[config.mk]
export PLATFORM = ihp-sg13g2
export DESIGN_NAME = hazard_scheduler
export DESIGN_NICKNAME = d
export VERILOG_FILES = /design/src/rtl/hazard_scheduler_pkg.sv /design/src/rtl/hazard_scheduler_muldiv_timer.sv /design/src/rtl/hazard_scheduler.sv
export SDC_FILE = /design/constraint.sdc
export NUM_CORES = 1
export LEC_CHECK = 0
export ABC_AREA = 0
export BUFFER_PORTS_ARGS = -buffer_cell sg13g2_buf_2
export CAP_MARGIN = 40
export CORE_ASPECT_RATIO = 1.4
export CORE_UTILIZATION = 40
export CTS_CLUSTER_SIZE = 5
export DETAILED_ROUTE_END_ITERATION = 16
export GPL_ROUTABILITY_DRIVEN = 0
export GPL_TIMING_DRIVEN = 0
export PLACE_DENSITY = 0.71
export SLEW_MARGIN = 20
export SYNTH_ARGS = -nofsm -noshare
export SYNTH_HDL_FRONTEND = slang
export SYNTH_HIERARCHICAL = 1
export SYNTH_SLANG_ARGS = --single-unit
[constraint.sdc]
create_clock -name clk -period 2.8 [get_ports clk]
set_input_delay 0.84 -clock clk [delete_from_list [all_inputs] [get_ports clk]]
set_output_delay 0.84 -clock clk [all_outputs]
set_load 0.1 [all_outputs]
[src/rtl/hazard_scheduler_pkg.sv]
// Shared types and constants for the hazard scheduler: register index width,
// forward-select encoding, shadow-pipeline entry layout and the source-match rule.
package hazard_scheduler_pkg;

  localparam int unsigned REG_W          = 5;
  localparam int unsigned MD_W           = 6;
  localparam int unsigned MUL_CYCLES_DEF = 4;
  localparam int unsigned DIV_CYCLES_DEF = 32;

  typedef enum logic {
    FWD_SEL_MEM = 1'b0,
    FWD_SEL_WB  = 1'b1
  } fwd_sel_e;

  typedef logic [REG_W-1:0] reg_idx_t;

  typedef struct packed {
    logic     valid;
    reg_idx_t dest;
    logic     writes;
    logic     is_load;
  } shadow_t;

  localparam shadow_t SHADOW_EMPTY = '0;

  // $0 is hardwired, so it never creates a dependency.
  function automatic logic src_match(input shadow_t e, input reg_idx_t s, input logic uses);
    return e.valid & e.writes & (e.dest == s) & (s != '0) & uses;
  endfunction

endpackage

[src/rtl/hazard_scheduler_muldiv_timer.sv]
// Multiply/divide latency timer: loads the operation latency on acceptance,
// counts down to zero, and keeps counting while the pipeline is frozen.
module muldiv_timer
  import hazard_scheduler_pkg::*;
#(
  parameter int unsigned MUL_CYCLES = MUL_CYCLES_DEF,
  parameter int unsigned DIV_CYCLES = DIV_CYCLES_DEF
) (
  input  logic clk,
  input  logic rst,
  input  logic start,
  input  logic is_div,
  output logic busy
);

  localparam logic [MD_W-1:0] MUL_LOAD = MD_W'(MUL_CYCLES);
  localparam logic [MD_W-1:0] DIV_LOAD = MD_W'(DIV_CYCLES);

  logic [MD_W-1:0] cnt;

  always_ff @(posedge clk) begin
    if (rst) begin
      cnt <= '0;
    end else if (start) begin
      cnt <= is_div ? DIV_LOAD : MUL_LOAD;
    end else if (cnt != '0) begin
      cnt <= cnt - 1'b1;
    end
  end

  assign busy = (cnt != '0);

endmodule

[src/rtl/hazard_scheduler.sv]
// Pipeline hazard controller: shadow EX/MEM destination tracking, registered
// EX-stage forward selects, load-use and HI/LO stalls, branch flush bubbles.
module hazard_scheduler
  import hazard_scheduler_pkg::*;
#(
  parameter int unsigned MUL_CYCLES = MUL_CYCLES_DEF,
  parameter int unsigned DIV_CYCLES = DIV_CYCLES_DEF
) (
  input  logic       clk,
  input  logic       rst,
  input  logic       idValid,
  input  logic [4:0] idRs,
  input  logic [4:0] idRt,
  input  logic       idUsesRs,
  input  logic       idUsesRt,
  input  logic [4:0] idDest,
  input  logic       idWrites,
  input  logic       idIsLoad,
  input  logic       idIsMul,
  input  logic       idIsDiv,
  input  logic       idReadsHiLo,
  input  logic       exFlush,
  input  logic       memStall,
  output logic       stallF,
  output logic       bubbleE,
  output logic       rsFwd,
  output logic       rtFwd,
  output logic       rsFwdSel,
  output logic       rtFwdSel,
  output logic       mdBusy
);

  shadow_t ent_e;
  shadow_t ent_m;

  logic rs_e, rt_e, rs_m, rt_m;
  logic load_use, hilo_wait;
  logic issue, md_start, md_busy;

  assign rs_e = src_match(ent_e, idRs, idUsesRs);
  assign rt_e = src_match(ent_e, idRt, idUsesRt);
  assign rs_m = src_match(ent_m, idRs, idUsesRs);
  assign rt_m = src_match(ent_m, idRt, idUsesRt);

  assign load_use  = idValid & ent_e.is_load & (rs_e | rt_e);
  assign hilo_wait = idValid & (idReadsHiLo | idIsMul | idIsDiv) & md_busy;

  // Flush wins over everything; a frozen pipeline raises no local stall.
  always_comb begin
    stallF  = 1'b0;
    bubbleE = 1'b0;
    if (!rst) begin
      if (exFlush) begin
        bubbleE = 1'b1;
      end else if (!memStall && (load_use || hilo_wait)) begin
        stallF  = 1'b1;
        bubbleE = 1'b1;
      end
    end
  end

  assign issue    = idValid & ~bubbleE & ~memStall;
  assign md_start = issue & (idIsMul | idIsDiv);

  muldiv_timer #(
    .MUL_CYCLES(MUL_CYCLES),
    .DIV_CYCLES(DIV_CYCLES)
  ) u_timer (
    .clk   (clk),
    .rst   (rst),
    .start (md_start),
    .is_div(idIsDiv),
    .busy  (md_busy)
  );

  assign mdBusy = md_busy;

  always_ff @(posedge clk) begin
    if (rst) begin
      ent_e    <= SHADOW_EMPTY;
      ent_m    <= SHADOW_EMPTY;
      rsFwd    <= 1'b0;
      rtFwd    <= 1'b0;
      rsFwdSel <= FWD_SEL_MEM;
      rtFwdSel <= FWD_SEL_MEM;
    end else if (!memStall) begin
      ent_m <= ent_e;
      ent_e <= issue ? '{valid: 1'b1, dest: idDest, writes: idWrites, is_load: idIsLoad}
                     : SHADOW_EMPTY;
      // The younger entry (E) shadows M, so WB is selected only without an E match.
      rsFwd    <= issue & (rs_e | rs_m);
      rtFwd    <= issue & (rt_e | rt_m);
      rsFwdSel <= (issue & ~rs_e & rs_m) ? FWD_SEL_WB : FWD_SEL_MEM;
      rtFwdSel <= (issue & ~rt_e & rt_m) ? FWD_SEL_WB : FWD_SEL_MEM;
    end
  end

endmodule

**After elaboration in Yosys (flattened, before gate mapping)**

Index checks and enable logic that the tools add are counted.

- Register bits after elaboration: 25
- Input port bits: 27
- Output and inout bits: 7
- Logic and storage cells: 72

- $add $sub $neg: 1
- Eq/ne operators: 4
- Multiplexer cells: 11
- Bitwise gates (word level): 37
- Reduce and logical (&&, ||, !) cells: 7

Operators by type and width:

| operator | count |
|---|---|
| $and A1 B1 Y1 | 27 |
| $eq A5 B5 Y1 | 4 |
| $mux W6 | 3 |
| $reduce_bool A5 Y1 | 2 |
| $mux W8 | 1 |
| $mux W1 | 7 |
| $or A1 B1 Y1 | 6 |
| $reduce_bool A6 Y1 | 1 |
| $sub A6 B1 Y6 const B | 1 |
| $not A1 Y1 | 4 |
| $reduce_bool A2 Y1 | 1 |
| $logic_and A1 B1 Y1 | 1 |
| $logic_not A1 Y1 | 1 |
| $logic_or A1 B1 Y1 | 1 |

**Logic depth before layout (Yosys ltp)**

Gate-level depths: netlist of run 1.

- Depth after elaboration: 17
- Depth in mapped cells: 8
- Mapped depth without buffers: 7

**Cells and area by module**

The synthesis of run 1 kept the hierarchy.

By module, submodules not included:

| module | instances | cells each | area each (µm²) | sequential area each (µm²) |
|---|---|---|---|---|
| hazard_scheduler | 1 | 166 | 2432.8 | 930.8 |
| muldiv_timer | 1 | 32 | 551.6 | 293.9 |

**Least setup slack after synthesis of run 1**

Ideal clock, no wire load.

- Kind: input-to-output
- Start: input idRs[3]
- End: output bubbleE
- Arrival: 2.304 ns
- Required time: 1.960 ns
- Path slack: -0.344 ns
- Stages: 5
- Path buffers: 0
- Cells stage by stage: xor2_1 -> nor4_1 -> a22oi_1 -> nand2b_1 -> a221oi_1

- Word-level cells in the longest chain between the ends: 11
- Elaborated cells on any way between the ends: 12
- Those cells by class: eq/ne (1); mux (3); bitwise (5); reduce/logical (3)

Ends and longest elaborated chain:

| element | RTL line | text |
|---|---|---|
| from (decl) | hazard_scheduler.sv:12 | `input logic [4:0] idRs,` |
| $eq A5 B5 Y1 | hazard_scheduler_pkg.sv:28 | `return e.valid & e.writes & (e.dest == s) & (s != '0) & uses;` |
| $and A1 B1 Y1 | hazard_scheduler_pkg.sv:28 |  |
| $and A1 B1 Y1 (*) (2 in series) | hazard_scheduler_pkg.sv:28 |  |
| $or A1 B1 Y1 (*) | hazard_scheduler.sv:45 | `assign load_use = idValid & ent_e.is_load & (rs_e \| rt_e);` |
| $and A1 B1 Y1 (*) | hazard_scheduler.sv:45 |  |
| $logic_or A1 B1 Y1 (*) | hazard_scheduler.sv:55 | `end else if (!memStall && (load_use \|\| hilo_wait)) begin` |
| $logic_and A1 B1 Y1 (*) | hazard_scheduler.sv:55 |  |
| $mux W1 (*) | hazard_scheduler.sv:55 |  |
| $mux W1 (*) | hazard_scheduler.sv:53 | `if (exFlush) begin` |
| $mux W1 (*) | hazard_scheduler.sv:52 | `if (!rst) begin` |
| to (decl) | hazard_scheduler.sv:25 | `output logic bubbleE,` |

Mark *: on every way between the ends. The rest lies on a longest branch, timed or not.

**Worst setup path after layout of run 1**

- Start: input idRt[2]
- End: output bubbleE

- Word-level cells in the longest chain between the ends: 11
- Elaborated cells on any way between the ends: 12
- Those cells by class: eq/ne (1); mux (3); bitwise (5); reduce/logical (3)

Ends and longest elaborated chain:

| element | RTL line | text |
|---|---|---|
| from (decl) | hazard_scheduler.sv:13 | `input logic [4:0] idRt,` |
| $eq A5 B5 Y1 | hazard_scheduler_pkg.sv:28 |  |
| $and A1 B1 Y1 | hazard_scheduler_pkg.sv:28 |  |
| $and A1 B1 Y1 (*) (2 in series) | hazard_scheduler_pkg.sv:28 |  |
| $or A1 B1 Y1 (*) | hazard_scheduler.sv:45 |  |
| $and A1 B1 Y1 (*) | hazard_scheduler.sv:45 |  |
| $logic_or A1 B1 Y1 (*) | hazard_scheduler.sv:55 |  |
| $logic_and A1 B1 Y1 (*) | hazard_scheduler.sv:55 |  |
| $mux W1 (*) | hazard_scheduler.sv:55 |  |
| $mux W1 (*) | hazard_scheduler.sv:53 |  |
| $mux W1 (*) | hazard_scheduler.sv:52 |  |

Marks and branches as above.

==> results.toml, run 1 <==
[run_status]
result_of_the_run = "complete, no violations"

[placed_design]
postPlaceCellArea_sq_mm = 0.00350
dp_hpwl_um = 4870
port_buffers = 32
dpl.cell_count = 259

[die]
initial_utilization_pct = 41.9
top_level_ports = 34
fp-row-count = 26
area_of_the_core_sq_mm = 0.00712
chipHeight_um = 137
width_of_the_die_um = 108
die_area_sq_mm = 0.0148
num_tap_cells = 0

[cts]
cts_num_sinks = 25
clk_path_buf_depth = 2
worst_skew_pair.late_latency_ps = 200
path_clk_slew_ps = 50
tritoncts = "done"
clock_tree.htree_level_count = 2
cts_buffers = 5
clock-root-buffer = "buf_4"

[cells_and_area]
antenna_cells_inserted = 0
fillCellCount = 441
layout.area.seq_sq_mm = 0.00122
design.final.nets = 295
fraction_of_final_layout_cells_with_drive_strength_greater_than_1_pct = 18.6
syn2layout_area_growth_pct = 21.1
post-route-cell-area_sq_mm = 0.00361
layout.core_utilization_pct = 50.7
area_of_combinational_cells_with_multiple_inputs_sq_mm = 0.00165
final_cells = 269

[critical_path]
r2r-end = "u_timer/cnt[0]"
critPathCapture = "bubbleE"
cp_slowest_stage_delay_ps = 210
worst_r2r_startpoint = "ent_e[5]"
critPathArrivalTime_ps = 1880
rr_worst_depth = 10
crit_path_start_kind = "input port"
slowest_stage = "a221oi_1"
worstSetupPathType = "in2out"
rrSetupSlack_ps = 1040
crit_chain = "buf_2 -> xor2_1 -> nor4_2 -> a22oi_1 -> nand2b_1 -> a221oi_1 -> buf_8"
worst_setup_path_end_kind = "output pin"
crit_fanout = 3
cp-startpoint = "idRt[2]"
cp_data_required_time_ps = 1960

[route]
wl_metal3_um = 2380
finalWirelength_um = 5990
detailedRoute.firstIterationViolations = 91
route.vias.total = 1559
route.detailed.wl_per_inst_um = 22.3
routed_via_density = 5.80
drt-metal2-wl_um = 3490
antenna_nets_post_route = 0
route.top_layer_used = "Metal4"
detailroute.wirelength.metal4_um = 118
number_of_design_rule_violations_left_after_detail_routing = 0
drt_pre_antenna_iters = 4

[timing]
slew_headroom_pct = 91.2
final_hold_viol_count = 0
final_max_slew_viol_count = 0
timing.fmax_ghz = 0.368
final.period_utilization_pct = 97.2
post-route-min-period_ps = 2720
drv_fanout = 0
timing.hold.ws_ps = 291
final.setup_skew_ps = 4.03
worst-slew-pin-transition_ps = 220
setup_viol_count_final = 0

[job]
max_cap_violations = 0

[global_route]
antenna_found_initial = 0
gr-total-overflow = 0
grt_pass1_vias = 1496
grtUsageTotal_pct = 5.72
wire_length_of_the_first_global_routing_pass_um = 9480
grt_max_degree = 9

[pwr]
power_density_mw_per_mm2 = 220
power.ir.vdd_worst_mv = 1.37
leak_pwr_nw = 230

[synth]
yosysWarningCount = 4
synth-seq-cells = 25
synth_top_cell_area_share_pct = 41.0
post_synth_instance_area_sq_mm = 0.00298
netlist.top_cell.by_area = "dfrbpq_1"
synth.avg_cell_area_sq_um = 15.1
postSynthCellCount = 198
synth.distinct_cells = 32
netlist_top_cells_area = "dfrbpq_1 (41%), xor2_1 (7.8%), a21oi_1 (6.4%)"
yosysSeqAreaShare_pct = 41.0

[hold_path]
holdCritPathClass = "reg2reg"
hold_start = "rsFwd"
[cell usage after synthesis, drive strengths merged]
cell and instances:
a21oi 23, nand3b 3, a221oi 6, nor4 9
and4 2, nand2 22, nand2b 14, tiehi 2
nor2b 8, o21ai 8, a21o 1, nand3 14
a22oi 8, or3 1, xnor2 4, xor2 16
nor2 4, dfrbpq 25, inv 8, or4 1
buf 8, nor3 2, or2 4, and2 4
and3 1
[worst min path at each step]
stage	endpoint	slack, ps	cells after the start
final	rsFwd	290	2
after global routing	rtFwdSel	310	2
after detailed placement	rsFwdSel	280	2
after CTS	rsFwd	300	2
after global placement	rtFwdSel	270	2
after floorplan	u_timer/cnt[0]	290	1
[sequential cells by signal, indices dropped and copies added (netlist names)]
signal	cells
rtFwd	1
rtFwdSel	1
ent_e	8
rsFwd	1
rsFwdSel	1
ent_m	7
u_timer/cnt	6
[through the flow]
stage          power (W)  setup TNS [ps]  worst slack, ps
6_report        0.000794               0             79.3
5_1_grt         0.000823           -11.2            -11.2
4_1_cts         0.000795               0             30.2
3_5_place_dp    0.000644               0             34.3
3_3_place_gp    0.000641               0             33.2
2_1_floorplan   0.000605            -337             -337
[layer usage]
metal	GRT usage, %	vias up
Metal4	0	0
Metal1	-	833
Metal2	16.7	694
Metal5	0	-
Metal3	7.47	32
[timing repair]
item | in CTS | in global routing
setup endpoints to repair | 0 | 2
setup buffers | 0 | 2
hold buffers | 0 | 0
hold endpoints to repair | 0 | 0
gates resized for setup | 0 | 2
[power breakdown]
group / internal, W / switching [W] / total, W
clock network: 0.0000694 / 0.0000837 / 0.000153
logic: 0.0000533 / 0.0000772 / 0.000131
registers: 0.000499 / 0.0000110 / 0.000510
[cells in the final DEF (no fill, tap or decap), types with 11 or more instances in the layout]
cell | Yosys | layout
buf_1 | 6 | 14
nand2_1 | 21 | 21
nand2b_1 | 14 | 14
a21oi_1 | 21 | 21
nand3_1 | 14 | 14
dfrbpq_1 | 25 | 25
inv_1 | 8 | 11
xor2_1 | 16 | 16
tiehi | 2 | 25
buf_2 | 1 | 32
[logic make-up after synthesis]
kind of cell	synth area share (%)
xor gates and xnor gates	9.73
and+or+nand+nor	29.0
other	0.486
AOI/OAI and AO/OA	16.0
DFF	41.0
buffers and inverters	3.71
[worst max-delay path, delay by kind of cell]
family | cells | cell delay, ps
AOI/OAI and AO/OA | 2 | 350
xor gates and xnor gates | 1 | 120
buffers and inverters | 2 | 250
and+or+nand+nor | 2 | 330
[final cells by class]
class                      count  share of cell area (%)
buffer                         8                    1.86
clock buffer                   5                    2.01
clock inverter                 3                   0.452
inverter                       8                    1.20
multi-input combinational    155                    45.5
sequential                    25                    33.9
tie                           25                    5.02
timing repair buffer          40                    10.0
No activity file was read; power rests on OpenSTA's default activity.
==> run 2: changes to the inputs <==
--- a/config.mk
+++ b/config.mk
@@ -18,5 +18,4 @@
 export SLEW_MARGIN = 20
 export SYNTH_ARGS = -nofsm -noshare
 export SYNTH_HDL_FRONTEND = slang
-export SYNTH_HIERARCHICAL = 1
 export SYNTH_SLANG_ARGS = --single-unit
==> results.toml, run 2 <==
[cells_and_area]
layout.core_utilization_pct = 49.8
design.final.nets = 289
post-route-cell-area_sq_mm = 0.00348
regMostFlops = "ent_e"
final_cells = 263
reg_top3 = "ent_e (8), ent_m (7), u_timer.cnt (6)"
antenna_cells_inserted = 0
area_of_combinational_cells_with_multiple_inputs_sq_mm = 0.00148
largest_reg_flops = 8
fraction_of_final_layout_cells_with_drive_strength_greater_than_1_pct = 16.7
syn2layout_area_growth_pct = 21.5
fillCellCount = 433
layout.cells.most_common_list = "buf_2 (30), nand2_1 (26), dfrbpq_1 (25), tiehi (25), inv_1 (20)"
layout.area.seq_sq_mm = 0.00122
mostFrequentLayoutCell = "buf_2"

[placed_design]
port_buffers = 32
postPlaceCellArea_sq_mm = 0.00337
dpl.cell_count = 254
dp_hpwl_um = 4590

[pwr]
power.ir.vdd_worst_mv = 3.19
power_switching_share_pct = 27.3
net-switching-power_w = 0.000255
clock_power_share_pct = 16.3
p_seq_share_pct = 58.8
internal_power_w = 0.000678
leak_pwr_nw = 228
power_density_mw_per_mm2 = 269
power.share.combinational_pct = 25.0
power_total_w = 0.000934

[route]
route.vias.total = 1438
drt_pre_antenna_iters = 4
antenna_nets_post_route = 0
finalWirelength_um = 5650
route.detailed.wl_per_inst_um = 21.5
detailedRoute.firstIterationViolations = 73
wl_metal3_um = 2210
number_of_design_rule_violations_left_after_detail_routing = 0
detailroute.wirelength.metal4_um = 206
routed_via_density = 5.47
drt-metal2-wl_um = 3230

[timing]
setup_viol_count_final = 0
totalNegativeSetupSlack_ps = 0
drv_fanout = 0
final_hold_viol_count = 0
post-route-min-period_ps = 2690
final_max_slew_viol_count = 0
timing.fmax_ghz = 0.371
slew_headroom_pct = 90.6
rsz0062_at_grt = "no"
final.period_utilization_pct = 96.2
final.setup_skew_ps = 3.20
worst-slew-pin-transition_ps = 234

[synth]
synth.avg_cell_area_sq_um = 14.9
synth-main-ff-cell = "dfrbpq_1"
post_synth_most_frequent_cells = "nand2_1 (26), dfrbpq_1 (25), o21ai_1 (18)"
yosysMostFrequentCell = "nand2_1"
yosysSeqAreaShare_pct = 42.8
netlist.top_cell.by_area = "dfrbpq_1"
synth.distinct_cells = 27
yosysWarningCount = 1
synth-seq-cells = 25
netlist_top_cells_area = "dfrbpq_1 (43%), nand2_1 (6.6%), xor2_1 (6.1%)"
postSynthCellCount = 192
post_synth_instance_area_sq_mm = 0.00286
synth_top_cell_area_share_pct = 42.8

[global_route]
grtUsageTotal_pct = 5.78
grt_pass1_vias = 1473
antenna_found_initial = 0
wire_length_of_the_first_global_routing_pass_um = 9030
gr-total-overflow = 0
grt_max_degree = 9

[cts]
clock_tree.htree_level_count = 2
cts_buffers = 5
worst_skew_pair.late_latency_ps = 200
cts_hold_repair.buffers = 0
clk_path_buf_depth = 2
path_clk_slew_ps = 50
tritoncts = "done"
cts_num_sinks = 25
clock-root-buffer = "buf_4"

[critical_path]
crit_chain = "buf_2 -> or2_1 -> a221oi_1 -> a22oi_1 -> o21ai_1 -> a21o_1 -> buf_4"
slowest_stage = "a221oi_1"
critPathArrivalTime_ps = 1850
crit_family = "compound AO/OA/AOI/OAI gates"
cp_data_required_time_ps = 1960
cp_slowest_stage_delay_ps = 200
cp_num_buf_inv = 2
crit_fanout = 5
worstSetupPathType = "in2out"
worst_setup_path_end_kind = "output pin"
crit_path_start_kind = "input port"

[die]
initial_utilization_pct = 41.0
num_tap_cells = 0
die_area_sq_mm = 0.0144
chipHeight_um = 135
fp-row-count = 26
area_of_the_core_sq_mm = 0.00698
top_level_ports = 34
width_of_the_die_um = 106

[hold_path]
holdCritPathClass = "reg2reg"

[run_status]
result_of_the_run = "complete, no violations"

[job]
max_cap_violations = 0
[run 2: kinds of logic after synthesis]
group,Yosys count,share of synthesized area [%]
AND/OR/NAND/NOR,78,26.1
AO/OA/AOI/OAI,44,15.4
flip-flops,25,42.8
buffers and inverters,24,5.26
XOR/XNOR,20,10.1
other,1,0.254
[run 2: per-stage QoR]
stage | worst slack [ps] | hold slack [ps]
floorplan | 162 | 263
global placement | -61.2 | 271
detailed placement | -66.5 | 275
CTS | 44.6 | 289
global route | 9.84 | 308
finish | 107 | 284
[run 2: cell type report]
class | instances | share of cell area (%)
flip-flops and latches | 25 | 35.2
repair buffers | 39 | 10.1
plain buffers | 7 | 1.67
inverters | 17 | 2.66
tie cells | 25 | 5.22
clock buffers | 5 | 2.09
clock inverters | 3 | 0.470
multi-input cells | 142 | 42.5
[run 2: routing by layer]
| metal | vias up | track usage (%) | share of wire, % |
|---|---|---|---|
| Metal4 | 0 | 0.135 | 3.6 |
| Metal1 | 794 | - | - |
| Metal2 | 602 | 15.4 | 57 |
| Metal3 | 42 | 8.35 | 39 |
| Metal5 | - | 0 | 0 |
[run 2: path summary, 6_finish.rpt]
kind | from | end | slack (ps) | cells after the start
max reg2reg | ent_e[3] | rsFwdSel | 1210 | 8
max | idRs[1] | bubbleE | 110 | 7
min reg2reg | rtFwd | rtFwd | 280 | 2
min | rtFwd | rtFwd | 280 | 2
[run 2: tightest hold or removal path, delay by kind of cell (launching register included)]
| kind | cells | cell delay [ps] |
|---|---|---|
| AO/OA/AOI/OAI | 1 | 40 |
| AND/OR/NAND/NOR | 1 | 30 |
| flip-flops | 1 | 180 |
[run 2: timing repair]
item | in CTS | in global routing
resized for setup | 0 | 2
pin swaps | 1 | 0
setup endpoints to repair | 2 | 2
cloned | 0 | 0
setup buffers | 1 | 0
[run 2: power groups by stage]
stage          logic (W)  clock network, W  registers, W
5_1_grt         0.000260          0.000172      0.000552
4_1_cts         0.000233          0.000156      0.000549
2_1_floorplan   0.000177                 0      0.000549
3_5_place_dp    0.000232                 0      0.000556
6_report        0.000233          0.000152      0.000549
3_3_place_gp    0.000228                 0      0.000556
==> run 3: changes to the inputs <==
--- a/config.mk
+++ b/config.mk
@@ -15,6 +15,7 @@
 export GPL_ROUTABILITY_DRIVEN = 0
 export GPL_TIMING_DRIVEN = 0
 export PLACE_DENSITY = 0.71
+export RECOVER_POWER = 100
 export SLEW_MARGIN = 20
 export SYNTH_ARGS = -nofsm -noshare
 export SYNTH_HDL_FRONTEND = slang
==> results.toml, run 3 (synthesized netlist as in run 2, its figures left out) <==
[timing]
worst-slew-pin-transition_ps = 430
final_max_slew_viol_count = 0
post-route-min-period_ps = 2700
final_hold_viol_count = 0
totalNegativeSetupSlack_ps = 0
slew_headroom_pct = 82.8
timing.hold.ws_ps = 283
rsz0062_at_grt = "no"
final.setup_skew_ps = 2.93
final.period_utilization_pct = 96.3
drv_fanout = 0
timing.fmax_ghz = 0.371
setup_viol_count_final = 0

[route]
number_of_design_rule_violations_left_after_detail_routing = 0
antenna_nets_post_route = 0
drt_pre_antenna_iters = 4
detailedRoute.firstIterationViolations = 73
route.vias.total = 1431
wl_metal3_um = 2200
detailroute.wirelength.metal4_um = 211
routed_via_density = 5.44
route.detailed.wl_per_inst_um = 21.4
finalWirelength_um = 5640
drt-metal2-wl_um = 3230

[hold_path]
holdCritPathClass = "reg2reg"
hold_depth = 2

[critical_path]
crit_fanout = 3
worst_setup_path_end_kind = "output pin"
cp_data_required_time_ps = 1960
crit_chain = "buf_1 -> nor4_1 -> a221oi_1 -> a22oi_1 -> o21ai_1 -> a21o_1 -> buf_4"
crit_path_start_kind = "input port"
worstSetupPathType = "in2out"
rr_worst_depth = 8
cp_slowest_stage_delay_ps = 210
critPathArrivalTime_ps = 1860
slowest_stage = "nor4_1"

[cells_and_area]
final_cells = 263
largest_reg_flops = 8
fraction_of_final_layout_cells_with_drive_strength_greater_than_1_pct = 13.3
regMostFlops = "ent_e"
mostFrequentLayoutCell = "nand2_1"
syn2layout_area_growth_pct = 20.4
antenna_cells_inserted = 0
design.final.nets = 289
fillCellCount = 442
reg_top3 = "ent_e (8), ent_m (7), u_timer.cnt (6)"
layout.cells.most_common_list = "nand2_1 (26), dfrbpq_1 (25), tiehi (25), buf_2 (24), inv_1 (20)"

[placed_design]
dpl.cell_count = 254
dp_hpwl_um = 4590
port_buffers = 32

[cts]
clock_tree.htree_level_count = 2
cts_buffers = 5
clock-root-buffer = "buf_4"
path_clk_slew_ps = 50
worst_skew_pair.late_latency_ps = 200
cts_num_sinks = 25
cts_hold_repair.buffers = 0
clk_path_buf_depth = 2
tritoncts = "done"

[run_status]
result_of_the_run = "complete, no violations"

[die]
initial_utilization_pct = 41.0
top_level_ports = 34
fp-row-count = 26
chipHeight_um = 135
die_area_sq_mm = 0.0144
area_of_the_core_sq_mm = 0.00698
num_tap_cells = 0
width_of_the_die_um = 106

[job]
max_cap_violations = 0

[pwr]
power_total_w = 0.000928
power.ir.vdd_worst_mv = 3.17
power_density_mw_per_mm2 = 270
leak_pwr_nw = 229

[global_route]
grt_pass1_vias = 1473
antenna_found_initial = 0
wire_length_of_the_first_global_routing_pass_um = 9030
grtUsageTotal_pct = 5.78
grt_max_degree = 9
gr-total-overflow = 0
==> run 3: path summary, 6_finish.rpt <==
check,start,end,slack [ps]
max,idRs[3],bubbleE,100
min,rtFwd,rtFwd,280
max reg2reg,ent_e[3],rsFwdSel,1080
min reg2reg,rtFwd,rtFwd,280
==> run 3: where the power goes <==
group          internal, W  switching, W  total [W]
clock            0.0000693     0.0000820   0.000152
sequential        0.000525     0.0000217   0.000547
combinational    0.0000804      0.000149   0.000230
==> run 3: repair_timing <==
| item | in CTS | in global routing |
|---|---|---|
| setup buffers | 1 | 0 |
| setup endpoints to repair | 2 | 2 |
| gates resized for setup | 0 | 2 |
| endpoints found under the hold margin | 0 | 0 |
| pin swaps | 1 | 0 |
| cloned | 0 | 0 |
==> run 3: critical path, delay by kind of cell <==
family          cells  cell delay, ps
buf+inv             2             230
compound gates      4             580
simple gates        1             210
==> run 3: per-stage QoR <==
| step | cell area (sq um) | utilization (%) | setup slack, ps |
|---|---|---|---|
| floorplan | 3040 | - | 162 |
| global placement | 3330 | 47.6 | -61.2 |
| detailed placement | 3370 | 48.3 | -66.5 |
| CTS | 3470 | 49.6 | 44.6 |
| global route | 3440 | 49.3 | 10.5 |
| finish | 3440 | 49.3 | 103 |
==> run 3: layout make-up <==
class | instances | area, sq um | share of cell area, %
inverter | 17 | 92.5 | 2.69
buffer | 7 | 58.1 | 1.69
clock inverter | 3 | 16.3 | 0.474
multi-input combinational | 142 | 1460 | 42.3
sequential | 25 | 1220 | 35.6
tie | 25 | 181 | 5.27
timing repair buffer | 39 | 341 | 9.91
clock buffer | 5 | 72.6 | 2.11
==> run 3: layer usage <==
layer | share of wire (%) | vias up | GRT usage (%)
Metal1 | - | 794 | -
Metal2 | 57 | 593 | 15.4
Metal3 | 39 | 44 | 8.35
Metal4 | 3.7 | 0 | 0.135
Metal5 | 0 | - | 0
